==> src/rtl/serial_tx_arbiter_if.sv <==
// Bundle of requester and serial-line signals for serial_tx_arbiter.
// The slave modport is the arbiter's view; the master modport is the view of
// whoever drives the byte requests and remote CTS (producers / testbench).
interface serial_tx_arbiter_if #(
    parameter int NUM_REQ = 4,
    parameter int IDX_W   = 2
);
    logic [NUM_REQ-1:0]   req;
    logic [8*NUM_REQ-1:0] data;
    logic [NUM_REQ-1:0]   ack;
    logic                 cts;
    logic                 tx;
    logic                 busy;
    logic [IDX_W-1:0]     grant_id;

    modport master (
        output req,
        output data,
        output cts,
        input  ack,
        input  tx,
        input  busy,
        input  grant_id
    );

    modport slave (
        input  req,
        input  data,
        input  cts,
        output ack,
        output tx,
        output busy,
        output grant_id
    );
endinterface

==> src/rtl/serial_tx_arbiter.sv <==
// serial_tx_arbiter: round-robin share of one UART transmit line among
// NUM_REQ byte sources. Frames are 8N1, LSB first, OVERSAMPLE clocks per bit.
// Optional even-parity bit between data and stop: define SERIAL_TX_ARB_PARITY_EN.
//
// Handshake: a requester raises req[i] with its byte on data[8*i+7:8*i] and
// holds both until ack[i] pulses for one cycle; the byte is captured on the
// granting edge, so data may change once ack is seen. Dropping req before ack
// withdraws the request. A grant only happens in IDLE while cts is high.
module serial_tx_arbiter #(
    parameter int NUM_REQ    = 4,
    parameter int OVERSAMPLE = 32,
    parameter int IDX_W      = 2
) (
    input  logic                 clk,
    input  logic                 reset,
    serial_tx_arbiter_if.slave   bus,
    output logic [2:0]           state_dbg_o
);

    localparam int OS_W = $clog2(OVERSAMPLE);
    localparam logic [OS_W-1:0] OS_LAST = OS_W'(OVERSAMPLE - 1);
    localparam int REQ_EXT_W = 1 << IDX_W;

`ifdef SERIAL_TX_ARB_PARITY_EN
    typedef enum logic [2:0] {
        S_IDLE   = 3'd0,
        S_START  = 3'd1,
        S_DATA   = 3'd2,
        S_STOP   = 3'd3,
        S_PARITY = 3'd4
    } state_t;
`else
    typedef enum logic [2:0] {
        S_IDLE   = 3'd0,
        S_START  = 3'd1,
        S_DATA   = 3'd2,
        S_STOP   = 3'd3
    } state_t;
`endif

    state_t              state_q, state_d;
    logic [7:0]          shift_q, shift_d;
    logic [2:0]          bit_q, bit_d;
    logic [OS_W-1:0]     os_q, os_d;
    logic                tx_q, tx_d;
    logic                busy_q, busy_d;
    logic [NUM_REQ-1:0]  ack_q, ack_d;
    logic [IDX_W-1:0]    grant_q, grant_d;
    logic [IDX_W-1:0]    rr_last_q, rr_last_d;
`ifdef SERIAL_TX_ARB_PARITY_EN
    logic                parity_q, parity_d;
`endif

    // Round-robin selection helpers
    logic [REQ_EXT_W-1:0] req_ext;
    logic [IDX_W:0]       cand_sum;
    logic [IDX_W-1:0]     cand;
    logic                 sel_found;
    logic [IDX_W-1:0]     sel_idx;
    logic [7:0]           sel_byte;
    logic                 os_last;

    assign os_last = (os_q == OS_LAST);

    // Pick the first pending requester after rr_last, wrapping modulo NUM_REQ
    always_comb begin
        req_ext   = '0;
        req_ext[NUM_REQ-1:0] = bus.req;
        cand_sum  = '0;
        cand      = '0;
        sel_found = 1'b0;
        sel_idx   = '0;
        for (int k = 1; k <= NUM_REQ; k++) begin
            cand_sum = {1'b0, rr_last_q} + (IDX_W+1)'(k);
            if (cand_sum >= (IDX_W+1)'(NUM_REQ)) begin
                cand_sum = cand_sum - (IDX_W+1)'(NUM_REQ);
            end
            cand = cand_sum[IDX_W-1:0];
            if (!sel_found && req_ext[cand]) begin
                sel_found = 1'b1;
                sel_idx   = cand;
            end
        end
    end

    // Mux out the byte belonging to the selected requester
    always_comb begin
        sel_byte = 8'h00;
        for (int i = 0; i < NUM_REQ; i++) begin
            if (sel_idx == IDX_W'(i)) begin
                sel_byte = bus.data[8*i +: 8];
            end
        end
    end

    // Next-state and output logic for the frame FSM
    always_comb begin
        state_d   = state_q;
        shift_d   = shift_q;
        bit_d     = bit_q;
        os_d      = os_q;
        tx_d      = tx_q;
        busy_d    = busy_q;
        ack_d     = '0;
        grant_d   = grant_q;
        rr_last_d = rr_last_q;
`ifdef SERIAL_TX_ARB_PARITY_EN
        parity_d  = parity_q;
`endif
        case (state_q)
            S_IDLE: begin
                tx_d   = 1'b1;
                busy_d = 1'b0;
                os_d   = '0;
                bit_d  = '0;
                // cts is only looked at here, so a frame in flight always completes
                if (bus.cts && sel_found) begin
                    shift_d   = sel_byte;
                    grant_d   = sel_idx;
                    rr_last_d = sel_idx;
                    ack_d     = NUM_REQ'(1) << sel_idx;
                    tx_d      = 1'b0;
                    busy_d    = 1'b1;
                    state_d   = S_START;
`ifdef SERIAL_TX_ARB_PARITY_EN
                    parity_d  = ^sel_byte;
`endif
                end
            end
            S_START: begin
                if (os_last) begin
                    os_d    = '0;
                    tx_d    = shift_q[0];
                    shift_d = {1'b0, shift_q[7:1]};
                    bit_d   = '0;
                    state_d = S_DATA;
                end else begin
                    os_d = os_q + OS_W'(1);
                end
            end
            S_DATA: begin
                if (os_last) begin
                    os_d = '0;
                    if (bit_q == 3'd7) begin
`ifdef SERIAL_TX_ARB_PARITY_EN
                        tx_d    = parity_q;
                        state_d = S_PARITY;
`else
                        tx_d    = 1'b1;
                        state_d = S_STOP;
`endif
                    end else begin
                        // shift_q[0] already holds the next data bit
                        tx_d    = shift_q[0];
                        shift_d = {1'b0, shift_q[7:1]};
                        bit_d   = bit_q + 3'd1;
                    end
                end else begin
                    os_d = os_q + OS_W'(1);
                end
            end
`ifdef SERIAL_TX_ARB_PARITY_EN
            S_PARITY: begin
                if (os_last) begin
                    os_d    = '0;
                    tx_d    = 1'b1;
                    state_d = S_STOP;
                end else begin
                    os_d = os_q + OS_W'(1);
                end
            end
`endif
            S_STOP: begin
                if (os_last) begin
                    os_d    = '0;
                    tx_d    = 1'b1;
                    busy_d  = 1'b0;
                    state_d = S_IDLE;
                end else begin
                    os_d = os_q + OS_W'(1);
                end
            end
            default: begin
                tx_d    = 1'b1;
                busy_d  = 1'b0;
                os_d    = '0;
                state_d = S_IDLE;
            end
        endcase
    end

    // State register; reset forces the line idle and aborts any frame at once
    always_ff @(posedge clk or posedge reset) begin
        if (reset) begin
            state_q   <= S_IDLE;
            shift_q   <= '0;
            bit_q     <= '0;
            os_q      <= '0;
            tx_q      <= 1'b1;
            busy_q    <= 1'b0;
            ack_q     <= '0;
            grant_q   <= '0;
            rr_last_q <= IDX_W'(NUM_REQ - 1);
`ifdef SERIAL_TX_ARB_PARITY_EN
            parity_q  <= 1'b0;
`endif
        end else begin
            state_q   <= state_d;
            shift_q   <= shift_d;
            bit_q     <= bit_d;
            os_q      <= os_d;
            tx_q      <= tx_d;
            busy_q    <= busy_d;
            ack_q     <= ack_d;
            grant_q   <= grant_d;
            rr_last_q <= rr_last_d;
`ifdef SERIAL_TX_ARB_PARITY_EN
            parity_q  <= parity_d;
`endif
        end
    end

    assign bus.tx       = tx_q;
    assign bus.busy     = busy_q;
    assign bus.ack      = ack_q;
    assign bus.grant_id = grant_q;
    assign state_dbg_o  = state_q;

endmodule

==> src/flat_wrapper.sv <==
// flat-port wrapper written by rule: the top's interface ports become plain ports
module serial_tx_arbiter_flat 
#(
    parameter int NUM_REQ    = 4,
    parameter int OVERSAMPLE = 32,
    parameter int IDX_W      = 2
)
  (clk, reset, state_dbg_o, bus_req, bus_data, bus_cts, bus_ack, bus_tx, bus_busy, bus_grant_id);
  serial_tx_arbiter_if #(.NUM_REQ(NUM_REQ), .IDX_W(IDX_W)) bus_i ();
  input  logic clk;
  input  logic reset;
  output logic [2:0] state_dbg_o;
  input wire logic [$bits(bus_i.req)-1:0] bus_req;
  input wire logic [$bits(bus_i.data)-1:0] bus_data;
  input wire logic [$bits(bus_i.cts)-1:0] bus_cts;
  output wire logic [$bits(bus_i.ack)-1:0] bus_ack;
  output wire logic [$bits(bus_i.tx)-1:0] bus_tx;
  output wire logic [$bits(bus_i.busy)-1:0] bus_busy;
  output wire logic [$bits(bus_i.grant_id)-1:0] bus_grant_id;
  assign bus_i.req = bus_req;
  assign bus_i.data = bus_data;
  assign bus_i.cts = bus_cts;
  assign bus_ack = bus_i.ack;
  assign bus_tx = bus_i.tx;
  assign bus_busy = bus_i.busy;
  assign bus_grant_id = bus_i.grant_id;
  serial_tx_arbiter #(.NUM_REQ(NUM_REQ), .OVERSAMPLE(OVERSAMPLE), .IDX_W(IDX_W)) u_core (.clk(clk), .reset(reset), .bus(bus_i), .state_dbg_o(state_dbg_o));
endmodule
==> config.mk <==
export PLATFORM = ihp-sg13g2
export DESIGN_NAME = serial_tx_arbiter_flat
export DESIGN_NICKNAME = d
export VERILOG_FILES = /design/src/rtl/serial_tx_arbiter_if.sv /design/src/rtl/serial_tx_arbiter.sv /design/src/flat_wrapper.sv
export SDC_FILE = /design/constraint.sdc
export NUM_CORES = 1
export LEC_CHECK = 0
export ABC_AREA = 0
export BUFFER_PORTS_ARGS = -buffer_cell sg13g2_buf_4
export CORE_AREA = 24 24 99 102
export DETAILED_ROUTE_END_ITERATION = 8
export DIE_AREA = 0 0 123 126
export GPL_TIMING_DRIVEN = 0
export PLACE_DENSITY_LB_ADDON = 0.15
export SYNTH_ARGS = -nofsm -noshare
export SYNTH_HDL_FRONTEND = slang
export SYNTH_SLANG_ARGS = --single-unit
==> constraint.sdc <==
create_clock -name clk -period 2.05 [get_ports clk]
set_input_delay 0.3075 -clock clk [delete_from_list [all_inputs] [get_ports clk]]
set_output_delay 0.3075 -clock clk [all_outputs]
set_load 0.01 [all_outputs]
==> flow_summary.json, run 1 <==
{
  "detailedPlace.worstSlack_ns": 0.3458,
  "ctsHtreeMaxLevel": 2,
  "crit_type": "flop to flop",
  "cts_buffers": 5,
  "metal4_length_microns": 225,
  "hold_path_depth": 2,
  "required_ns": 2.12,
  "pwr-share-clk_pct": 19.4,
  "power_frac_seq_pct": 71.1,
  "drv_fanout": 0,
  "hold_slack_ns": 0.3032,
  "dieArea_sq_um": 15500,
  "period_minus_slack_ns": 1.627,
  "startpoint": "u_core.os_q[0]$_DFF_PP0_",
  "drv_slew": 0,
  "row_count": 19,
  "relSlewSlack_pct": 90.63,
  "fill_cells": 249,
  "grt_pass1_wl_mm": 10.19,
  "first_global_vias": 1586,
  "place_hpwl_mm": 5.498,
  "antenna_left": 0,
  "outcome": "finished clean",
  "vias": 1525,
  "via_per_inst": 6.149,
  "area_growth_pct": 27.87,
  "final_hold_viol_count": 0,
  "overflow": 0,
  "min_path_type": "flop to flop",
  "tns_ns": 0,
  "cp-end-kind": "flop",
  "ios": 50,
  "syn_area_per_cell_sq_um": 16.56,
  "finalSetupViolCount": 0,
  "reg2regPathDepth": 11,
  "arrival_ns": 1.70,
  "drc": 0,
  "cts.sinks": 28,
  "ys_seq_area_share_pct": 45.03,
  "wl_metal2_mm": 3.238,
  "skew_ns": 0.002781,
  "ys_types": 32,
  "firstDrtPassIters": 4,
  "ctsHoldBuffers": 0,
  "postLayoutSetupSlackWorst_ns": 0.4233,
  "ys_ff_latch": 28,
  "clk_pin_slew_ns": 0.05,
  "power.leakage_uw": 0.1226,
  "p_int_uw": 869.4,
  "tritoncts": "built",
  "cts_setup_buffers": 0,
  "rr_startpoint": "u_core.os_q[0]$_DFF_PP0_",
  "num-nets-final": 289,
  "antenna_found_initial": 0,
  "ir_worst_vdd_mv": 1.875,
  "finalCritPeriodShare_pct": 79.35,
  "core_sq_um": 5378,
  "fmax_mhz": 614.7,
  "synth_nets": 223,
  "grt_max_degree": 9,
  "cts_resized": 0,
  "mostFrequentLayoutCells": "buf_4, dfrbpq_1, o21ai_1",
  "clock_path_buffers": 2,
  "clk_latency_ns": 0.20,
  "root_buffer": "buf_4",
  "combPwrFrac_pct": 9.5,
  "syn_inst": 184,
  "grt_usage_pct": 5.881,
  "die_x_microns": 123,
  "fin_area_sq_um": 3896,
  "drive_gt1_share_pct": 29.03,
  "drtIter0Drc": 61,
  "synth_area_sq_um": 3046,
  "crit_fanout": 8,
  "diodes": 0,
  "num_tap_cells": 0,
  "rsz0062_at_grt": "false",
  "max_cap_violations": 0,
  "switchingPower_uw": 142.8,
  "min-delay-start": "u_core.shift_q[2]$_DFFE_PP0P_",
  "die_h_microns": 126,
  "place_area_sq_um": 3823,
  "port_buffers": 48,
  "swShare_pct": 14.11,
  "routed_wl_mm": 6.557,
  "wl_per_cell_microns": 26.44,
  "final_common_cell": "buf_4",
  "gp_congestion": 0.5429,
  "crit_path_start_kind": "flop",
  "dr_wl_metal3_mm": 3.093,
  "tightest_slew_ns": 0.2349,
  "ys.warnings.count": 1,
  "start_util_pct": 56.65,
  "powerDensity_nw_per_um2": 259.9
}
==> per-stage QoR <==
step / cells / power (uW) / util, %
after global routing: 248 / 1041 / 72.44
final: 248 / 1012 / 72.44
after CTS: 248 / 1018 / 72.44
after floorplan: 184 / 772.0 / -
after detailed placement: 243 / 824.4 / 71.09
after global placement: 232 / 819.0 / 69.60
==> flip-flops by register name, indices dropped and copies added (netlist names) <==
signal	cells
u_core.shift_q	8
u_core.os_q	5
u_core.bus.busy	1
u_core.state_dbg_o	2
u_core.bus.grant_id	2
u_core.bus.tx	1
u_core.rr_last_q	2
u_core.bit_q	3
u_core.bus.ack	4
==> path summary, 6_finish.rpt <==
kind	slack, ns	to
worst max-delay path	0.42	u_core.shift_q[3]$_DFFE_PP0P_
worst min-delay path	0.30	u_core.shift_q[2]$_DFFE_PP0P_
min in group asynchronous	0.52	u_core.bus.busy$_DFFE_PP0P_
max in group asynchronous	1.19	u_core.bus.ack[1]$_DFF_PP0_
worst max register to register	0.42	u_core.shift_q[3]$_DFFE_PP0P_
worst min register to register	0.30	u_core.shift_q[2]$_DFFE_PP0P_
==> routing by layer <==
metal   up-vias  global-route usage (%)  part of all wire, %
Metal1      794                       -                    -
Metal2      686                   14.53                   49
Metal3       45                   9.355                   47
Metal4        0                  0.3309                  3.4
Metal5        -                       0                    0
==> synth_stat cells <==
master | n | area [sq um]
dfrbpq_1 | 28 | 1372
o21ai_1 | 17 | 154.2
inv_1 | 13 | 70.76
nand3_1 | 13 | 117.9
nor2_1 | 13 | 94.35
mux2_1 | 12 | 217.7
a21oi_1 | 10 | 90.72
nand2_1 | 10 | 72.58
nand2b_1 | 8 | 72.58
a221oi_1 | 6 | 87.09
nor2_2 | 6 | 65.32
nor2b_1 | 6 | 54.43
nor3_1 | 6 | 54.43
a21oi_2 | 5 | 72.58
xnor2_1 | 4 | 58.06
a21o_1 | 3 | 38.10
buf_1 | 3 | 21.77
buf_8 | 3 | 70.76
a22oi_1 | 2 | 21.70
and2_1 | 2 | 18.14
buf_2 | 2 | 18.14
xor2_1 | 2 | 29.03
and2_2 | 1 | 10.89
and4_1 | 1 | 14.52
buf_16 | 1 | 45.36
mux4_1 | 1 | 38.10
nand2b_2 | 1 | 14.52
nand4_1 | 1 | 10.89
nor4_1 | 1 | 10.89
or2_1 | 1 | 9.072
or3_1 | 1 | 12.70
tielo | 1 | 7.258
==> kinds of logic (layout without fill, tap and decap cells) <==
group	count (synthesis)	in the layout	synth area share, %
and+or+nand+nor	71	71	20.79
xor gates and xnor gates	6	6	2.859
muxes	13	13	8.398
other	1	1	0.2382
DFF	28	28	45.03
buffers and inverters	22	86	7.445
AOI/OAI and AO/OA	43	43	15.25
==> final cells by class <==
class / instances / area (sq um) / area share (%)
inverters: 13 / 70.76 / 1.816
tie cells: 1 / 7.258 / 0.1863
flip-flops and latches: 28 / 1372 / 35.21
plain buffers: 9 / 156.0 / 4.006
repair buffers: 59 / 776.6 / 19.93
clock buffers: 5 / 72.58 / 1.863
multi-input cells: 133 / 1441 / 36.98
==> power by group through the flow <==
stage	clock network, uW	logic (uW)	registers, uW
floorplan	0	42.6	729
global placement	0	89.4	730
detailed placement	0	95.1	729
CTS	203	95.6	719
global route	220	103	718
finish	197	95.8	720
==> critical path, stage by stage, from the launching register on <==
cell and delay, ns:
dfrbpq_1 0.23, and4_1 0.20, and2_2 0.13, buf_8 0.07
buf_1 0.16, nand2b_2 0.07, a22oi_1 0.12, buf_8 0.12
buf_16 0.07, buf_1 0.20, nor2_2 0.07, a21oi_2 0.06
Power figures use the tool's default switching activity.
==> inputs of run 2 (changes only) <==
CORE_AREA = 24 24 101 104   (was 24 24 99 102)
DIE_AREA = 0 0 125 128   (was 0 0 123 126)
clock period = 1.5 ns   (was 2.05 ns; I/O delays follow)
==> run 2 against run 1 <==
  * Clock-buffer cell count stayed put
  * Sequential power rose by 37%
  * Critical path type unchanged
  * Cell area rose by 0.61%
  * Largest power group unchanged
==> flow_summary.json, run 2 (same netlist as run 1, synthesis figures left out) <==
{
  "tritoncts": "built",
  "ios": 50,
  "drc": 0,
  "antenna_found_initial": 0,
  "drtIter0Drc": 146,
  "min_path_type": "input pin to flop",
  "largest_register_ffs": 8,
  "tightest_slew_ns": 0.2582,
  "arrival_ns": 1.51,
  "crit_top_cell": "buf_8",
  "port_buffers": 48,
  "routed_wl_mm": 6.715,
  "cp_cell_sequence": "and4_1 -> and2_2 -> buf_8 -> buf_2 -> nand2b_2 -> a22oi_1 -> buf_8 -> buf_16 -> buf_4 -> nor2_2 -> a21oi_2",
  "ctsHtreeMaxLevel": 2,
  "ir_worst_vdd_mv": 1.923,
  "finalCritPeriodShare_pct": 95.84,
  "postLayoutSetupSlackWorst_ns": 0.06235,
  "drv_slew": 0,
  "antenna_left": 0,
  "cp-end-kind": "flop",
  "powerDensity_nw_per_um2": 354.5,
  "multi_input_area_sq_um": 1441,
  "fmax_mhz": 695.6,
  "die_h_microns": 128,
  "power.leakage_uw": 0.1474,
  "critPathSlowestCell": "dfrbpq_1",
  "row_count": 20,
  "grt_max_degree": 9,
  "max_cap_violations": 0,
  "core_sq_um": 5806,
  "skew_ns": 0.002555,
  "grt_usage_pct": 6.035,
  "dieArea_sq_um": 16000,
  "vias": 1557,
  "crit_fanout": 8,
  "num_tap_cells": 0,
  "period_minus_slack_ns": 1.438,
  "required_ns": 1.58,
  "clk_pin_slew_ns": 0.05,
  "start_util_pct": 52.47,
  "gp_congestion": 0.5781,
  "diodes": 0,
  "area_growth_pct": 28.65,
  "crit_path_start_kind": "flop",
  "drive_gt1_share_pct": 31.33,
  "drv_fanout": 0,
  "place_hpwl_mm": 5.455,
  "outcome": "finished clean",
  "overflow": 0,
  "wl_per_cell_microns": 26.97,
  "clock_path_buffers": 2,
  "num-nets-final": 290,
  "fill_cells": 282,
  "via_per_inst": 6.253,
  "final_hold_viol_count": 0,
  "finalSetupViolCount": 0,
  "hold_slack_ns": 0.2323,
  "seq_area_sq_um": 1377,
  "slowest_delay_ns": 0.21,
  "die_x_microns": 125,
  "firstDrtPassIters": 4,
  "clk_latency_ns": 0.20,
  "cts_buffers": 5,
  "mostFrequentLayoutCells": "buf_4, dfrbpq_1, o21ai_1",
  "root_buffer": "buf_4",
  "crit_type": "flop to flop",
  "grt_pass1_wl_mm": 10.67,
  "cts.sinks": 28,
  "detailedPlace.worstSlack_ns": -0.1398,
  "regMostFlops": "u_core.shift_q",
  "first_global_vias": 1660,
  "relSlewSlack_pct": 89.70,
  "final_common_cell": "buf_4"
}
==> run 2: worst paths after layout <==
check                                               from                                end  slack [ns]  cells after the start
max in group asynchronous                          reset        u_core.bus.ack[3]$_DFF_PP0_        0.52                      5
hold / removal                                   bus_cts        u_core.bus.busy$_DFFE_PP0P_        0.23                      3
hold reg to reg            u_core.shift_q[6]$_DFFE_PP0P_      u_core.shift_q[6]$_DFFE_PP0P_        0.29                      2
min in group asynchronous                          reset  u_core.state_dbg_o[0]$_DFFE_PP0P_        0.42                      3
setup reg to reg                u_core.os_q[3]$_DFF_PP0_      u_core.shift_q[0]$_DFFE_PP0P_        0.06                     11
setup / recovery                u_core.os_q[3]$_DFF_PP0_      u_core.shift_q[0]$_DFFE_PP0P_        0.06                     11
==> run 2: final cells by class <==
class                      count  area share [%]
multi-input combinational    133           36.76
sequential                    28           35.14
timing repair buffer          60           20.28
buffer                         9           3.981
clock buffer                   5           1.852
inverter                      13           1.806
tie                            1          0.1852
==> run 2: critical path, delay by kind of cell, from the launching register on <==
family,cells,cell delay (ns)
buf+inv,5,0.50
simple gates,4,0.43
compound gates,2,0.18
flops,1,0.21
==> run 2: report_power, final <==
| group | switching, uW | internal (uW) | total [uW] |
|---|---|---|---|
| clock network | 148 | 123 | 271 |
| registers | 0 | 985 | 985 |
| logic | 50.3 | 82.3 | 133 |
| total | 198 | 1190 | 1390 |
==> run 2: metal layers <==
layer   routed length, microns  GRT usage, %  up-vias
Metal4                     129       0.05958        0
Metal2                    3309         14.63      721
Metal5                       0             0        -
Metal3                    3276         10.04       46
Metal1                       -             -      790
==> run 2: metrics by stage <==
step           TNS (ns)  power, uW  util, %  cells  instance area (sq um)
2_1_floorplan         0       1055        -    184                   3046
3_3_place_gp          0       1120    64.47    232                   3743
3_5_place_dp    -0.5138       1127    65.84    243                   3823
4_1_cts               0       1391    67.19    248                   3901
5_1_grt        -0.02452       1435    67.50    249                   3919
6_report              0       1389    67.50    249                   3919
==> run 2: what timing repair did <==
item,in CTS,in global routing
setup buffers,0,1
endpoints found under the hold margin,0,0
endpoints found under the setup margin,4,4
pin swaps,0,2
gates resized for setup,3,4
hold buffers,0,0
==> inputs of run 3 (changes only) <==
PLACE_DENSITY = 0.89   (was not set)
PLACE_DENSITY_LB_ADDON = not set   (was 0.15)
==> run 3 against run 2 <==
  * Register-to-register slack better by 0.02 ns
  * Sequential cell count unchanged
  * Via count down 5.6%
  * Critical path depth unchanged
  * Critical endpoint is now u_core.shift_q[5]$_DFFE_PP0P_
  * Largest power group unchanged
  * Highest routed layer unchanged
==> flow_summary.json, run 3 (same netlist as run 1, synthesis figures left out) <==
{
  "wl_per_cell_microns": 25.81,
  "num-nets-final": 289,
  "num_tap_cells": 0,
  "final_hold_viol_count": 0,
  "place_hpwl_mm": 5.347,
  "routed_wl_mm": 6.401,
  "metal2_usage_pct": 14.95,
  "fin_area_sq_um": 3910,
  "start_util_pct": 52.47,
  "diodes": 0,
  "area_growth_pct": 28.35,
  "drv_fanout": 0,
  "rsz0062_at_grt": "false",
  "crit_fanout": 8,
  "outcome": "finished clean",
  "multi_input_area_sq_um": 1441,
  "combPwrFrac_pct": 9.4,
  "die_x_microns": 125,
  "dieArea_sq_um": 16000,
  "powerDensity_nw_per_um2": 355.1,
  "port_buffers": 48,
  "ctsHtreeMaxLevel": 2,
  "min-delay-start": "bus_cts",
  "power_frac_seq_pct": 70.9,
  "grt_usage_pct": 5.678,
  "clk_pin_slew_ns": 0.05,
  "drc": 0,
  "die_h_microns": 128,
  "drtIter0Drc": 102,
  "seq_area_sq_um": 1375,
  "switchingPower_uw": 198.8,
  "hold_path_depth": 3,
  "mostFrequentLayoutCells": "buf_4, dfrbpq_1, o21ai_1",
  "min_path_type": "input pin to flop",
  "cts_buffers": 5,
  "postLayoutSetupSlackWorst_ns": 0.08326,
  "skew_ns": 0.002834,
  "finalSetupViolCount": 0,
  "max_cap_violations": 0,
  "grt.busiest_layer": "Metal2",
  "crit_type": "flop to flop",
  "largest_register_ffs": 8,
  "row_count": 20,
  "rr_startpoint": "u_core.os_q[2]$_DFF_PP0_",
  "core_sq_um": 5806,
  "p_int_uw": 1190,
  "ctsHoldBuffers": 0,
  "grtUsagemetal3_pct": 8.597,
  "arrival_ns": 1.50,
  "power.leakage_uw": 0.1492,
  "antenna_left": 0,
  "grt_pass1_wl_mm": 10.02,
  "root_buffer": "buf_4",
  "vias": 1470,
  "grt.metal4_usage_pct": 0,
  "tightest_slew_ns": 0.2705,
  "tritoncts": "built",
  "hold_end": "u_core.bus.busy$_DFFE_PP0P_",
  "place_area_sq_um": 3823,
  "first_global_vias": 1536,
  "swShare_pct": 14.31,
  "firstDrtPassIters": 4,
  "fill_cells": 283,
  "detailedPlace.worstSlack_ns": -0.1233,
  "finalCritPeriodShare_pct": 94.45,
  "gp_congestion": 0.5404,
  "via_per_inst": 5.927,
  "ios": 50,
  "fmax_mhz": 705.8,
  "cts.sinks": 28,
  "regMostFlops": "u_core.shift_q",
  "clk_latency_ns": 0.20,
  "overflow": 0,
  "cts_setup_buffers": 0,
  "ir_worst_vdd_mv": 2.943,
  "grt_max_degree": 9,
  "r2r_setup_slack_ns": 0.08,
  "reg2regPathDepth": 11,
  "r2r-end": "u_core.shift_q[5]$_DFFE_PP0P_",
  "relSlewSlack_pct": 89.21,
  "crit_path_start_kind": "flop",
  "final_common_cell": "buf_4",
  "drive_gt1_share_pct": 31.05,
  "pwr-share-clk_pct": 19.6,
  "required_ns": 1.58,
  "cp-end-kind": "flop",
  "drv_slew": 0,
  "period_minus_slack_ns": 1.417,
  "clock_path_buffers": 2,
  "antenna_found_initial": 0
}
## run 3: cell types whose count changed in the layout (fill, tap and decap cells not counted)
cell	before	now
buf_1	12	11
dfrbpq_1	25	26
dfrbpq_2	3	2
## run 3: worst max-delay path, cell delays in order, from the launching register on
cell and delay (ns):
dfrbpq_1 0.22, and4_1 0.19, and2_2 0.13, buf_8 0.08, buf_2 0.11, nand2b_2 0.05
a22oi_1 0.12, buf_8 0.12, buf_16 0.07, buf_4 0.12, nor2_2 0.04, a21oi_2 0.05
## run 3: cell type report
type	count	share of cell area [%]
Inverter	13	1.810
Buffer	9	3.991
Timing Repair Buffer	59	20.14
Multi-Input combinational cell	133	36.84
Clock buffer	5	1.856
Sequential cell	28	35.17
Tie cell	1	0.1856
## run 3: worst max-delay path by stage
stage	startpoint	end	slack (ns)	depth (start not counted)
6_report	u_core.os_q[2]$_DFF_PP0_	u_core.shift_q[5]$_DFFE_PP0P_	0.08	11
5_1_grt	u_core.rr_last_q[0]$_DFFE_PP1P_	u_core.shift_q[3]$_DFFE_PP0P_	0.004	8
4_1_cts	u_core.rr_last_q[0]$_DFFE_PP1P_	u_core.shift_q[0]$_DFFE_PP0P_	0.0006	8
3_5_place_dp	bus_req[0]	u_core.shift_q[0]$_DFFE_PP0P_	-0.12	9
3_3_place_gp	bus_req[0]	u_core.shift_q[0]$_DFFE_PP0P_	0.16	8
2_1_floorplan	bus_req[0]	u_core.shift_q[0]$_DFFE_PP0P_	0.33	7
## run 3: routing by layer
| metal | up-vias | routed length [microns] |
|---|---|---|
| Metal1 | 796 | - |
| Metal2 | 650 | 3635 |
| Metal5 | - | 0 |
| Metal3 | 24 | 2696 |
| Metal4 | 0 | 70 |
## run 3: power groups by stage
| stage | sequential (uW) | clock [uW] | combinational, uW |
|---|---|---|---|
| 2_1_floorplan | 997 | 0 | 58.2 |
| 3_3_place_gp | 997 | 0 | 124 |
| 4_1_cts | 983 | 280 | 130 |
| 6_report | 985 | 273 | 131 |
| 3_5_place_dp | 997 | 0 | 130 |
| 5_1_grt | 983 | 307 | 141 |
## run 3: stage by stage
| step | utilization (%) | setup TNS, ns | hold slack (ns) | total power [uW] | instances |
|---|---|---|---|---|---|
| detailed placement | 65.84 | -0.5237 | 0.2847 | 1127 | 243 |
| CTS | 67.16 | 0 | 0.2223 | 1393 | 248 |
| floorplan | - | 0 | 0.2649 | 1055 | 184 |
| global route | 67.34 | 0 | 0.2281 | 1430 | 248 |
| global placement | 64.47 | 0 | 0.2806 | 1121 | 232 |
| finish | 67.34 | 0 | 0.2299 | 1389 | 248 |
## run 3: what timing repair did
action,CTS,global route
setup endpoints to repair,4,6
gates resized for setup,2,4
cloned,0,0
pin swaps,0,0
